File: config.mk
export PLATFORM = asap7
export DESIGN_NAME = step_phase_sequencer
export DESIGN_NICKNAME = d
export VERILOG_FILES = /design/src/rtl/step_phase_sequencer.sv
export SDC_FILE = /design/constraint.sdc
export NUM_CORES = 1
export LEC_CHECK = 0
export ABC_AREA = 1
export ABC_CLOCK_PERIOD_IN_PS = 1030
export BUFFER_PORTS_ARGS = -buffer_cell BUFx4_ASAP7_75t_R
export CAP_MARGIN = 20
export CORE_MARGIN = 2.5
export CORE_UTILIZATION = 66
export CORNER = BC
export CTS_CLUSTER_SIZE = 30
export DETAILED_ROUTE_END_ITERATION = 8
export PLACE_DENSITY_LB_ADDON = 0.08
export SYNTH_ARGS = -nofsm -noshare
export SYNTH_HDL_FRONTEND = slang
export SYNTH_SLANG_ARGS = --single-unit
export TNS_END_PERCENT = 10
File: constraint.sdc
# times in ps, capacitances in fF
create_clock -name clk -period 1030 [get_ports clk]
set_clock_uncertainty 10 [all_clocks]
set_input_delay 51.5 -clock clk [delete_from_list [all_inputs] [get_ports clk]]
set_output_delay 51.5 -clock clk [all_outputs]
set_load 3 [all_outputs]
File: src/rtl/step_phase_sequencer.sv
// Stepper motor phase sequencer: divides the system clock down to a step rate and
// walks an 8-entry half-step table, driving coils, a step strobe and a position count.
module step_phase_sequencer #(
    parameter int                CNT_W              = 24,
    parameter int                POS_W              = 16,
    parameter logic [CNT_W-1:0]  RESET_MAX          = 24'h16e360,
    parameter bit                HOLD_WHEN_DISABLED = 1'b1
) (
    input  logic             clk,
    input  logic             rst,
    input  logic             enable,
    input  logic             dir,
    input  logic             full_step,
    input  logic [CNT_W-1:0] max_count,
    output logic [3:0]       coils,
    output logic             step_pulse,
    output logic [2:0]       phase_idx,
    output logic [POS_W-1:0] position
);

    logic [CNT_W-1:0] div_cnt;
    logic [CNT_W-1:0] period_q;
    logic             terminal;
    logic             tick;
    logic [2:0]       step_size;
    logic [2:0]       next_phase;

    function automatic logic [3:0] phase_pattern(input logic [2:0] idx);
        case (idx)
            3'd0:    phase_pattern = 4'b1000;
            3'd1:    phase_pattern = 4'b1100;
            3'd2:    phase_pattern = 4'b0100;
            3'd3:    phase_pattern = 4'b0110;
            3'd4:    phase_pattern = 4'b0010;
            3'd5:    phase_pattern = 4'b0011;
            3'd6:    phase_pattern = 4'b0001;
            default: phase_pattern = 4'b1001;
        endcase
    endfunction

    // Periods of 0 or 1 collapse to a tick every cycle; the <= 1 guard also keeps
    // period_q-1 from underflowing.  Full step from an even index realigns by one.
    always_comb begin
        terminal   = (period_q <= CNT_W'(1)) || (div_cnt >= period_q - CNT_W'(1));
        tick       = enable && terminal;
        step_size  = (full_step && phase_idx[0]) ? 3'd2 : 3'd1;
        next_phase = dir ? (phase_idx + step_size) : (phase_idx - step_size);
    end

    always_ff @(posedge clk or posedge rst) begin
        if (rst) begin
            div_cnt    <= '0;
            period_q   <= RESET_MAX;
            phase_idx  <= 3'd0;
            coils      <= 4'b0000;
            step_pulse <= 1'b0;
            position   <= '0;
        end else begin
            step_pulse <= tick;
            if (!enable) begin
                // While stopped the period tracks max_count so a restart uses the newest speed.
                div_cnt  <= '0;
                period_q <= max_count;
                if (!HOLD_WHEN_DISABLED) begin
                    coils <= 4'b0000;
                end
            end else if (tick) begin
                div_cnt   <= '0;
                period_q  <= max_count;
                phase_idx <= next_phase;
                position  <= dir ? (position + POS_W'(1)) : (position - POS_W'(1));
                coils     <= phase_pattern(next_phase);
            end else begin
                div_cnt <= div_cnt + CNT_W'(1);
                coils   <= phase_pattern(phase_idx);
            end
        end
    end

endmodule

==> qor.tcl, run 1 <==
set qor(run_status) {complete, no violations}
set qor(hold-path-cell-count) 3
set qor(post_synthesis_compound_gate_area_fraction) 0.165
set qor(gp_congestion) 0.555
set qor(power_per_cell_area_nw_per_um2) 2720
set qor(cts.reportedPaths.clkPinSlew_ps) 19
set qor(r2r_start) {period_q[0]}
set qor(detailroute.via_count) 5605
set qor(worst_pin_slew_ps) 240
set qor(synth_comb_area_leader) {simple AND/OR/NAND/NOR gates}
set qor(post-synth-top-area-fraction) 0.322
set qor(vdd_ir_drop_max_mv) 2.00
set qor(route.final.wire_length_mm) 1.50
set qor(detail_route.first_pass.iterations) 4
set qor(crit_chain) {NAND2x2, NOR2x2, NAND2x2, NOR2x1, NAND2x1, INVx1, NOR2x1, XOR2x2, OAI21x1, NOR2x2, NAND2x1, AO21x1, NAND2x2, NOR2x2, NAND2x1, OAI21x1}
set qor(synth.ff_latch_count) 72
set qor(timing.hold.worst_endpoint) {period_q[11]}
set qor(number_of_global_route_vias_before_repair) 5474
set qor(num-nets-final) 828
set qor(cts_resized) 0
set qor(crit_slowest_cell) {NOR2x2_ASAP7_75t_R}
set qor(grt_first_pass_wirelength_mm) 2.49
set qor(critical_path.max_stage_delay_ps) 74
set qor(synth_xor_area_frac) 0.0928
set qor(crit_path_end_kind) {flop}
set qor(post_layout_minimum_cycle_time_ps) 474
set qor(die_area_um2) 267
set qor(floorplan.core_area_um2) 125
set qor(detailedPlacementHpwl_mm) 1.21
set qor(final_layout_size_suffix_gt1_frac) 0.209
set qor(placementRows) 41
set qor(cts_max_path_buffers) 2
set qor(hold_path.class) {input pin to flop}
set qor(synth-main-ff-cell) {DFFASRHQNx1_ASAP7_75t_R}
set qor(port_buffers) 52
set qor(synth_adder_area_share) 0.0141
set qor(utilization) 0.770
set qor(synth.cell_area_um2) 84.7
set qor(final_layout_setup_total_negative_slack_ps) 0
set qor(final_routed_wire_length_divided_by_cell_count_um) 1.69
set qor(cts_max_level) 3
set qor(cap_violations) 0
set qor(root_buffer) {BUFx4_ASAP7_75t_R}
set qor(critPathMaxFanout) 63
set qor(postSynth.asyncResetShare) 1.00
set qor(ios) 53
set qor(floorplan.die.height_um) 16.3
set qor(antenna_cells) 0
set qor(placedInstanceArea_um2) 94.0
set qor(drc) 0
set qor(ant_nets) 0
set qor(synth_cells) 681
set qor(layout.cell_area.non_filler_um2) 96.2
set qor(ys_seq_area_frac) 0.322
set qor(slew_violations) 0
set qor(fmax_mhz) 2110
set qor(total_cts_buffers) 9
set qor(worstHoldStart) {max_count[11]}
set qor(globalRouteOverflowTotal) 0
set qor(n_fill_cell) 663
set qor(tritoncts) {built}
set qor(hold_violations) 0
set qor(post-synth-top-area-cell) {DFFASRHQNx1_ASAP7_75t_R}
set qor(synth_simple_gate_area_frac) 0.313
set qor(hold_buffers) 0
set qor(die_w_um) 16.3
set qor(track_usage) 0.0709
set qor(postSynthAreaPerCell_um2) 0.124
set qor(viasPerCell) 6.34
set qor(p_leak_uw) 0.0510
set qor(arrival_time_worst_endpoint_ps) 503
set qor(yosys-top-cells-area) {DFFASRHQNx1_ASAP7_75t_R (32%), NAND2x1_ASAP7_75t_R (11%), OAI21x1_ASAP7_75t_R (8.3%)}
set qor(fraction_of_the_cycle_the_final_worst_path_needs) 0.461
set qor(timing.final.setup_violations) 0
set qor(total_setup_buffers_inserted_after_cts) 0
set qor(slew_headroom) 0.251
set qor(worst-r2r-cell-count) 16
set qor(area.growth.synth_to_final_pct) 13.5
set qor(clkLatencyLatePin_ps) 48
set qor(initial_utilization) 0.678
set qor(synthesis.yosys.warnings) 1
set qor(cp.required_ps) 1058
set qor(worstSetupStartpointType) {flop}
set qor(flop2flop_setup_slack_ps) 556
set qor(unrepaired_setup_endpoints_after_global_routing) {no}
set qor(timing.rr.end) {period_q[12]}
set qor(clock_sink_count) 72
set qor(grt_max_degree) 64
set qor(dr.first_iter.drc_count) 108
set qor(path_class) {flop to flop}
set qor(synthDistinctLibCells) 33
==> cell families (layout without fill, tap and decap cells) <==
logic type	Yosys count	in the layout
AND/OR/NAND/NOR	276	276
adder cells (fa/ha/maj)	8	8
other	1	72
AO/OA/AOI/OAI	124	124
XOR/XNOR	49	49
buffers and inverters	151	201
flip-flops	72	72
==> registers in the layout (all words and copies together) (netlist names) <==
| signal | count |
|---|---|
| step_pulse | 1 |
| div_cnt | 24 |
| phase_idx | 3 |
| position | 16 |
| coils | 4 |
| period_q | 24 |
==> critical path, delay by kind of cell, from the launching register on <==
| family | cells | cell delay [ps] |
|---|---|---|
| AND/OR/NAND/NOR | 11 | 271 |
| buffers and inverters | 1 | 14 |
| flip-flops | 1 | 53 |
| XOR/XNOR | 1 | 27 |
| AO/OA/AOI/OAI | 3 | 52 |
==> final cells by class <==
| type | instances | area (um^2) | area share |
|---|---|---|---|
| multi-input combinational | 457 | 49.5 | 0.515 |
| sequential | 72 | 27.3 | 0.284 |
| timing repair buffer | 55 | 5.83 | 0.0606 |
| inverter | 130 | 5.76 | 0.0599 |
| tie | 72 | 3.15 | 0.0327 |
| tap | 82 | 2.39 | 0.0249 |
| clock buffer | 12 | 1.62 | 0.0168 |
| clock inverter | 4 | 0.583 | 0.00606 |
==> cells in the mapped netlist (11+ instances only) <==
master and n:
INVx1_ASAP7_75t_R 129, NAND2x1_ASAP7_75t_R 105, NOR2x1_ASAP7_75t_R 75, DFFASRHQNx1_ASAP7_75t_R 72
OAI21x1_ASAP7_75t_R 60, XOR2x2_ASAP7_75t_R 40, AND3x1_ASAP7_75t_R 36, AOI21x1_ASAP7_75t_R 33
NAND3x1_ASAP7_75t_R 16, AO21x1_ASAP7_75t_R 14, AND2x2_ASAP7_75t_R 13, OA21x2_ASAP7_75t_R 13
BUFx2_ASAP7_75t_R 11
==> how the worst max path moves through the flow <==
stage	startpoint	end	slack (ps)	depth (start not counted)
after floorplan	period_q[0]	div_cnt[2]	674	17
after global placement	period_q[0]	position[3]	573	18
after detailed placement	period_q[0]	period_q[10]	577	17
after CTS	period_q[0]	period_q[6]	572	16
after global routing	period_q[0]	div_cnt[13]	540	16
final	period_q[0]	period_q[12]	556	16
==> metrics by stage <==
| step | cells | setup slack, ps | hold WS (ps) | total power [uW] |
|---|---|---|---|---|
| CTS | 884 | 572 | 6.06 | 263 |
| global placement | 866 | 573 | 35.9 | 178 |
| floorplan | 752 | 674 | 33.9 | 165 |
| finish | 884 | 556 | 7.84 | 261 |
| detailed placement | 868 | 577 | 35.8 | 179 |
| global route | 884 | 540 | 4.98 | 270 |
==> per-layer routing <==
layer  global-route usage  routed length [um]  part of all wire
M3                  0.152                 769              0.51
M4                 0.0282                 159              0.11
M2                  0.140                 508              0.34
M6                      0                   0                 0
M7                      0                   0                 0
M5                 0.0240                  58             0.039
==> layout by cell type (no fill, tap or decap), types with 2 or more instances in the layout <==
cell | Yosys | layout
AND2x2_ASAP7_75t_R | 13 | 13
AND3x1_ASAP7_75t_R | 36 | 36
AND4x1_ASAP7_75t_R | 2 | 2
AO21x1_ASAP7_75t_R | 14 | 14
AOI21x1_ASAP7_75t_R | 33 | 33
BUFx12_ASAP7_75t_R | 0 | 4
BUFx4_ASAP7_75t_R | 0 | 61
DFFASRHQNx1_ASAP7_75t_R | 72 | 72
FAx1_ASAP7_75t_R | 2 | 2
INVx1_ASAP7_75t_R | 129 | 128
INVx5_ASAP7_75t_R | 1 | 2
MAJx2_ASAP7_75t_R | 6 | 6
NAND2x1_ASAP7_75t_R | 105 | 105
NAND2x2_ASAP7_75t_R | 6 | 6
NAND3x1_ASAP7_75t_R | 16 | 16
NOR2x1_ASAP7_75t_R | 75 | 75
NOR2x2_ASAP7_75t_R | 6 | 6
NOR3x1_ASAP7_75t_R | 5 | 5
OA21x2_ASAP7_75t_R | 13 | 13
OAI21x1_ASAP7_75t_R | 60 | 60
OR3x1_ASAP7_75t_R | 3 | 3
OR4x1_ASAP7_75t_R | 6 | 6
OR5x1_ASAP7_75t_R | 2 | 2
TIEHIx1_ASAP7_75t_R | 1 | 72
XNOR2x2_ASAP7_75t_R | 9 | 9
XOR2x2_ASAP7_75t_R | 40 | 40
==> power breakdown <==
group          switching (uW)  total [uW]  internal [uW]  leakage, uW
clock                    41.1        84.3           43.2      0.00166
sequential               6.87        87.3           80.4      0.00795
combinational            49.9        89.7           39.7       0.0413
No activity file was read; power rests on OpenSTA's default activity.
==> inputs of run 2 (changes only) <==
Settings changed: ABC_CLOCK_PERIOD_IN_PS 1030 to 420, CORE_UTILIZATION 66 to 55.
Clock period 1030 ps to 420 ps, I/O delays scaled along.
==> run 2 against run 1 <==
Against the previous run: sequential power is 150% higher; combinational power grew to 2.6 times the previous value; utilization is 9.8 points lower; fmax is 20% higher; non-clock buffer count is 63 higher; critical endpoint is now div_cnt[7]; largest power group unchanged; highest routed layer unchanged.
==> qor.tcl, run 2 (synthesis gave the netlist of run 1 again) <==
set qor(fraction_of_the_cycle_the_final_worst_path_needs) 0.942 ;# was 0.461
set qor(fmax_mhz) 2530 ;# was 2110 MHz
set qor(cts.reportedPaths.clkPinSlew_ps) 18 ;# was 19 ps
set qor(timing.final.setup_violations) 0 ;# unchanged
set qor(seq_power_share) 0.327 ;# was 0.334
set qor(port_buffers) 52 ;# unchanged
set qor(flop2flop_setup_slack_ps) 25 ;# was 556 ps
set qor(die_area_um2) 303 ;# was 267 um^2
set qor(arrival_time_worst_endpoint_ps) 420 ;# was 503 ps
set qor(crit_path_end_kind) {flop} ;# unchanged
set qor(final_routed_wire_length_divided_by_cell_count_um) 1.66 ;# was 1.69 um
set qor(critical_path_buf_inv_count) 2 ;# was 1
set qor(critPathMaxFanout) 17 ;# was 63
set qor(worst_pin_slew_ps) 147 ;# was 240 ps
set qor(grt_max_degree) 41 ;# was 64
set qor(internal_power_uw) 418 ;# was 163 uW
set qor(viasPerCell) 6.13 ;# was 6.34
set qor(power_per_cell_area_nw_per_um2) 6500 ;# was 2720 nW/um^2
set qor(power.share.combinational) 0.355 ;# was 0.343
set qor(path_class) {flop to flop} ;# unchanged
set qor(multiInputGateArea_um2) 49.5 ;# unchanged
set qor(initial_utilization) 0.564 ;# was 0.678
set qor(root_buffer) {BUFx4_ASAP7_75t_R} ;# unchanged
set qor(worst-r2r-cell-count) 17 ;# was 16
set qor(slew_violations) 0 ;# unchanged
set qor(route.final.wire_length_mm) 1.58 ;# was 1.50 mm
set qor(dp_worst_setup_slack_ps) 29.8 ;# was 577 ps
set qor(cts_max_level) 3 ;# unchanged
set qor(post_layout_minimum_cycle_time_ps) 395 ;# was 474 ps
set qor(n_fill_cell) 821 ;# was 663
set qor(clock_sink_count) 72 ;# unchanged
set qor(switching_share) 0.363 ;# was 0.375
set qor(critical_path.max_stage_delay_ps) 52 ;# was 74 ps
set qor(track_usage) 0.0650 ;# was 0.0709
set qor(critical-path-top-cell-by-count) {NOR2x2_ASAP7_75t_R}
set qor(placementRows) 45 ;# was 41
set qor(ant_nets) 0 ;# unchanged
set qor(worstSetupStartpointType) {flop} ;# unchanged
set qor(clkLatencyLatePin_ps) 48 ;# about the same
set qor(clockPowerShare) 0.319 ;# was 0.323
set qor(globalRouteOverflowTotal) 0 ;# unchanged
set qor(seqCellArea_um2) 27.3 ;# unchanged
set qor(detailedPlacementHpwl_mm) 1.25 ;# was 1.21 mm
set qor(routed-wl-m3_um) 826 ;# was 769 um
set qor(cts_resized) 0 ;# unchanged
set qor(die_w_um) 17.4 ;# was 16.3 um
set qor(detail_route.first_pass.iterations) 4 ;# unchanged
set qor(run_status) {complete, no violations} ;# unchanged
set qor(antenna_cells) 0 ;# unchanged
set qor(final_layout_setup_total_negative_slack_ps) 0 ;# unchanged
set qor(setup_slack_ps) 24.5 ;# was 556 ps
set qor(final_layout_size_suffix_gt1_frac) 0.267 ;# was 0.209
set qor(grt_first_pass_wirelength_mm) 2.61 ;# was 2.49 mm
set qor(gp_congestion) 0.556 ;# was 0.555
set qor(drc) 0 ;# unchanged
set qor(floorplan.die.height_um) 17.4 ;# was 16.3 um
set qor(detailroute.wirelength.m4_um) 115 ;# was 159 um
set qor(cp_top_family) {simple AND/OR/NAND/NOR gates} ;# unchanged
set qor(utilization) 0.672 ;# was 0.770
set qor(hold-path-cell-count) 5 ;# was 3
set qor(dr.first_iter.drc_count) 115 ;# was 108
set qor(worstHoldStart) {max_count[13]} ;# was max_count[11]
set qor(crit_chain) {NAND2x2, NOR2x2, NAND2x2, NOR2x2, AOI21x1, INVx1, NAND2x1, XOR2x2, NAND2x1, NOR2x1, NAND3x1, NOR2x1, NOR2x2, NAND2x2, NOR2x2, BUFx6f, AND3x1} ;# was NAND2x2, NOR2x2, NAND2x2, NOR2x1, NAND2x1, INVx1, NOR2x1, XOR2x2, OAI21x1, NOR2x2, NAND2x1, AO21x1, NAND2x2, NOR2x2, NAND2x1, OAI21x1
set qor(number_of_global_route_vias_before_repair) 5787 ;# was 5474
set qor(hold_path.class) {input pin to flop} ;# unchanged
set qor(highest_count_cells_in_the_layout_ignoring_fill_and_taps) {INVx1_ASAP7_75t_R (128), NAND2x1_ASAP7_75t_R (105), NOR2x1_ASAP7_75t_R (75)} ;# unchanged
set qor(mostFrequentLayoutCell) {INVx1_ASAP7_75t_R} ;# unchanged
set qor(unrepaired_setup_endpoints_after_global_routing) {no} ;# unchanged
set qor(wire_length_on_m2_um) 582 ;# was 508 um
set qor(largest_registers) {div_cnt: 24 flops, period_q: 24 flops, position: 16 flops} ;# unchanged
set qor(crit_slowest_cell) {DFFASRHQNx1_ASAP7_75t_R} ;# was NOR2x2_ASAP7_75t_R
set qor(route.top_layer_used) {M5} ;# unchanged
set qor(p_leak_uw) 0.0539 ;# was 0.0510 uW
set qor(tritoncts) {built} ;# unchanged
set qor(ios) 53 ;# unchanged
set qor(hold_violations) 0 ;# unchanged
set qor(floorplan.core_area_um2) 150 ;# was 125 um^2
set qor(total_cts_buffers) 9 ;# unchanged
set qor(timing.rr.end) {div_cnt[7]} ;# was period_q[12]
set qor(vdd_ir_drop_max_mv) 1.78 ;# was 2.00 mV
set qor(r2r_start) {period_q[0]} ;# unchanged
set qor(timing.hold.worst_endpoint) {period_q[13]} ;# was period_q[11]
set qor(cts_max_path_buffers) 2 ;# unchanged
set qor(cap_violations) 0 ;# unchanged
set qor(area.growth.synth_to_final_pct) 19.2 ;# was 13.5%
set qor(num-nets-final) 891 ;# was 828
set qor(cp.required_ps) 444 ;# was 1058 ps
set qor(detailroute.via_count) 5853 ;# was 5605
set qor(power.net_switching_uw) 238 ;# was 97.9 uW
set qor(slew_headroom) 0.541 ;# was 0.251
## run 2: cell count changes in the layout (fill, tap and decap cells not counted), sizes merged
cell / before / now
BUF: 67 / 131
CKINVDC: 1 / 0
## run 2: layer usage
layer  track usage  vias to the layer above
M3           0.140                      182
M4          0.0260                       51
M5          0.0213                        0
M7               0                        -
M2           0.128                     3228
M6               0                        0
M1               -                     2392
## run 2: layout make-up
cell class	count	share of cell area
well taps	90	0.0260
repair buffers	118	0.104
multi-input cells	457	0.491
flip-flops and latches	72	0.270
clock buffers	13	0.0178
clock inverters	3	0.00231
tie cells	72	0.0312
inverters	130	0.0571
## run 2: stage by stage
stage          power, uW  hold slack (ps)  cell area [um^2]  std cells
3_3_place_gp         438             29.7              94.8        882
6_report             656             1.92               101        955
4_1_cts              659           0.0784               101        951
5_1_grt              680           0.0713               101        955
3_5_place_dp         440             30.0              94.8        882
2_1_floorplan        404             11.7              87.8        752
## run 2: power groups by stage
stage | registers (uW) | clock network, uW | logic (uW)
after global placement | 219 | 0 | 219
after floorplan | 217 | 0 | 187
after CTS | 214 | 212 | 232
after global routing | 215 | 221 | 244
after detailed placement | 219 | 0 | 221
final | 214 | 209 | 233
## run 2: what timing repair did
action / in CTS / in global routing
setup buffers: 0 / 0
hold buffers: 53 / 4
hold endpoints to repair: 48 / 4
## run 2: how the worst max path moves through the flow
stage	from	to	cells after the start	slack, ps
floorplan	period_q[0]	div_cnt[2]	17	64
global placement	period_q[0]	div_cnt[8]	17	37
detailed placement	period_q[0]	div_cnt[5]	17	30
CTS	period_q[0]	div_cnt[8]	17	26
global route	period_q[0]	div_cnt[8]	17	10
finish	period_q[0]	div_cnt[7]	17	25
## run 2: worst register-to-register path, delay by kind of cell (launching register included)
family	cells	stage delay (ps)
simple gates	13	246
compound gates	1	15
flops	1	52
xor+xnor	1	23
buf+inv	2	36
==> inputs of run 3 (changes only) <==
Settings changed: HOLD_SLACK_MARGIN from default to 6.0.
==> run 3 against run 2 <==
Against the previous run: flip-flop and latch count unchanged; non-clock buffer count up 31; clock power about the same; die area unchanged; combinational power up 3%; hold slack better by 6.0 ps; utilization up 1.6 points; critical path type unchanged.
==> qor.tcl, run 3 (synthesis gave the netlist of run 1 again) <==
set qor(cp_top_family) {simple AND/OR/NAND/NOR gates} ;# unchanged
set qor(detailroute.wirelength.m4_um) 131 ;# was 115 um
set qor(root_buffer) {BUFx4_ASAP7_75t_R} ;# unchanged
set qor(crit_path_end_kind) {flop} ;# unchanged
set qor(wire_length_on_m2_um) 580 ;# was 582 um
set qor(flop2flop_setup_slack_ps) 16 ;# was 25 ps
set qor(grt_max_degree) 41 ;# unchanged
set qor(ios) 53 ;# unchanged
set qor(num-nets-final) 922 ;# was 891
set qor(drc) 0 ;# unchanged
set qor(floorplan.die.height_um) 17.4 ;# unchanged
set qor(p_leak_uw) 0.0554 ;# was 0.0539 uW
set qor(run_status) {complete, no violations} ;# unchanged
set qor(critical_path_buf_inv_count) 4 ;# was 2
set qor(final_layout_setup_total_negative_slack_ps) 0 ;# unchanged
set qor(grt_first_pass_wirelength_mm) 2.68 ;# was 2.61 mm
set qor(cts_max_path_buffers) 2 ;# unchanged
set qor(number_of_global_route_vias_before_repair) 5914 ;# was 5787
set qor(largest_registers) {div_cnt: 24 flops, period_q: 24 flops, position: 16 flops} ;# unchanged
set qor(floorplan.core_area_um2) 150 ;# unchanged
set qor(dp_worst_setup_slack_ps) 29.8 ;# unchanged
set qor(highest_count_cells_in_the_layout_ignoring_fill_and_taps) {INVx1_ASAP7_75t_R (128), NAND2x1_ASAP7_75t_R (105), BUFx2_ASAP7_75t_R (81)} ;# was INVx1_ASAP7_75t_R (128), NAND2x1_ASAP7_75t_R (105), NOR2x1_ASAP7_75t_R (75)
set qor(critical_path.max_stage_delay_ps) 52 ;# about the same
set qor(arrival_time_worst_endpoint_ps) 430 ;# was 420 ps
set qor(antenna_cells) 0 ;# unchanged
set qor(detailedPlacementHpwl_mm) 1.25 ;# unchanged
set qor(fin_hold_ws_ps) 7.95 ;# was 1.92 ps
set qor(timing.rr.end) {period_q[5]} ;# was div_cnt[7]
set qor(ant_nets) 0 ;# unchanged
set qor(fraction_of_the_cycle_the_final_worst_path_needs) 0.963 ;# was 0.942
set qor(placementRows) 45 ;# unchanged
set qor(fmax_mhz) 2470 ;# was 2530 MHz
set qor(route.final.wire_length_mm) 1.61 ;# was 1.58 mm
set qor(area.growth.synth_to_final_pct) 21.9 ;# was 19.2%
set qor(slew_violations) 0 ;# unchanged
set qor(post_layout_minimum_cycle_time_ps) 404 ;# was 395 ps
set qor(cp.required_ps) 445 ;# was 444 ps
set qor(die_w_um) 17.4 ;# unchanged
set qor(viasPerCell) 6.13 ;# about the same
set qor(mostFrequentLayoutCell) {INVx1_ASAP7_75t_R} ;# unchanged
set qor(worstSetupStartpointType) {flop} ;# unchanged
set qor(total_cts_buffers) 9 ;# unchanged
set qor(detailroute.via_count) 6048 ;# was 5853
set qor(worst-r2r-cell-count) 20 ;# was 17
set qor(globalRouteOverflowTotal) 0 ;# unchanged
set qor(cts_max_level) 3 ;# unchanged
set qor(crit_chain) {NAND2x2, NOR2x2, NAND2x2, NOR2x2, AOI21x1, INVx1, NAND2x1, XOR2x2, NAND2x1, NOR2x1, NAND3x1, NOR2x1, NOR2x2, NAND2x2, NOR2x2, BUFx6f, NOR2x1, BUFx2, NOR2x1, BUFx2} ;# was NAND2x2, NOR2x2, NAND2x2, NOR2x2, AOI21x1, INVx1, NAND2x1, XOR2x2, NAND2x1, NOR2x1, NAND3x1, NOR2x1, NOR2x2, NAND2x2, NOR2x2, BUFx6f, AND3x1
set qor(cts.reportedPaths.clkPinSlew_ps) 17 ;# was 18 ps
set qor(n_fill_cell) 811 ;# was 821
set qor(worst_pin_slew_ps) 149 ;# was 147 ps
set qor(multiInputGateArea_um2) 49.5 ;# unchanged
set qor(route.top_layer_used) {M5} ;# unchanged
set qor(clkLatencyLatePin_ps) 48 ;# about the same
set qor(timing.final.setup_violations) 0 ;# unchanged
set qor(die_area_um2) 303 ;# unchanged
set qor(crit_slowest_cell) {DFFASRHQNx1_ASAP7_75t_R} ;# unchanged
set qor(critPathMaxFanout) 17 ;# unchanged
set qor(initial_utilization) 0.564 ;# unchanged
set qor(port_buffers) 52 ;# unchanged
set qor(dr.first_iter.drc_count) 128 ;# was 115
set qor(final_layout_size_suffix_gt1_frac) 0.292 ;# was 0.267
set qor(hold_path.class) {input pin to async pin} ;# was input pin to flop
set qor(routed-wl-m3_um) 842 ;# was 826 um
set qor(final_routed_wire_length_divided_by_cell_count_um) 1.63 ;# was 1.66 um
set qor(seqCellArea_um2) 27.3 ;# unchanged
set qor(detail_route.first_pass.iterations) 3 ;# was 4
set qor(cap_violations) 0 ;# unchanged
set qor(hold_violations) 0 ;# unchanged
set qor(power_per_cell_area_nw_per_um2) 6430 ;# was 6500 nW/um^2
set qor(tritoncts) {built} ;# unchanged
set qor(path_class) {flop to flop} ;# unchanged
set qor(r2r_start) {period_q[0]} ;# unchanged
set qor(setup_slack_ps) 15.5 ;# was 24.5 ps
set qor(track_usage) 0.0665 ;# was 0.0650
set qor(gp_congestion) 0.556 ;# unchanged
set qor(unrepaired_setup_endpoints_after_global_routing) {no} ;# unchanged
set qor(vdd_ir_drop_max_mv) 1.90 ;# was 1.78 mV
set qor(clock_sink_count) 72 ;# unchanged
set qor(slew_headroom) 0.534 ;# was 0.541
==> run 3: through the flow <==
stage | power, uW | area, um^2 | util | instances
final | 664 | 103 | 0.688 | 986
after global routing | 687 | 103 | 0.688 | 986
after CTS | 665 | 103 | 0.683 | 979
after detailed placement | 440 | 94.8 | 0.631 | 882
after global placement | 438 | 94.8 | 0.631 | 882
after floorplan | 404 | 87.8 | - | 752
==> run 3: power by group <==
group          internal, uW  total [uW]  switching (uW)
Sequential              197         214            16.9
Combinational           113         240             127
Clock                   113         209            96.1
==> run 3: worst max-delay path by stage <==
stage / startpoint / depth (start not counted) / end
after detailed placement: period_q[0] / 17 / div_cnt[5]
after global routing: period_q[0] / 20 / period_q[5]
after floorplan: period_q[0] / 17 / div_cnt[2]
after global placement: period_q[0] / 17 / div_cnt[8]
after CTS: period_q[0] / 20 / period_q[5]
final: period_q[0] / 20 / period_q[5]
==> run 3: layer usage <==
| metal | global-route usage | up-vias |
|---|---|---|
| M1 | - | 2454 |
| M2 | 0.131 | 3312 |
| M3 | 0.144 | 230 |
| M4 | 0.0260 | 52 |
| M5 | 0.0201 | 0 |
| M6 | 0 | 0 |
| M7 | 0 | - |
==> run 3: area by class of cell <==
class | instances | share of cell area
Inverter | 130 | 0.0558
Tie cell | 72 | 0.0305
Clock buffer | 13 | 0.0174
Timing Repair Buffer | 149 | 0.125
Sequential cell | 72 | 0.264
Clock inverter | 3 | 0.00226
Tap cell | 90 | 0.0254
Multi-Input combinational cell | 457 | 0.480
==> run 3: worst reg2reg max path: stages, from the launching register on <==
cell and delay, ps:
DFFASRHQNx1_ASAP7_75t_R 52, NAND2x2_ASAP7_75t_R 24, NOR2x2_ASAP7_75t_R 21, NAND2x2_ASAP7_75t_R 28
NOR2x2_ASAP7_75t_R 28, AOI21x1_ASAP7_75t_R 15, INVx1_ASAP7_75t_R 8, NAND2x1_ASAP7_75t_R 13
XOR2x2_ASAP7_75t_R 23, NAND2x1_ASAP7_75t_R 12, NOR2x1_ASAP7_75t_R 14, NAND3x1_ASAP7_75t_R 17
NOR2x1_ASAP7_75t_R 14, NOR2x2_ASAP7_75t_R 12, NAND2x2_ASAP7_75t_R 10, NOR2x2_ASAP7_75t_R 19
BUFx6f_ASAP7_75t_R 25, NOR2x1_ASAP7_75t_R 12, BUFx2_ASAP7_75t_R 15, NOR2x1_ASAP7_75t_R 7
BUFx2_ASAP7_75t_R 13
==> run 3: repair_timing <==
item	CTS	global route
setup buffers	0	7
resized for setup	0	0
endpoints found under the setup margin	0	3
hold endpoints to repair	60	0
hold buffers	81	0
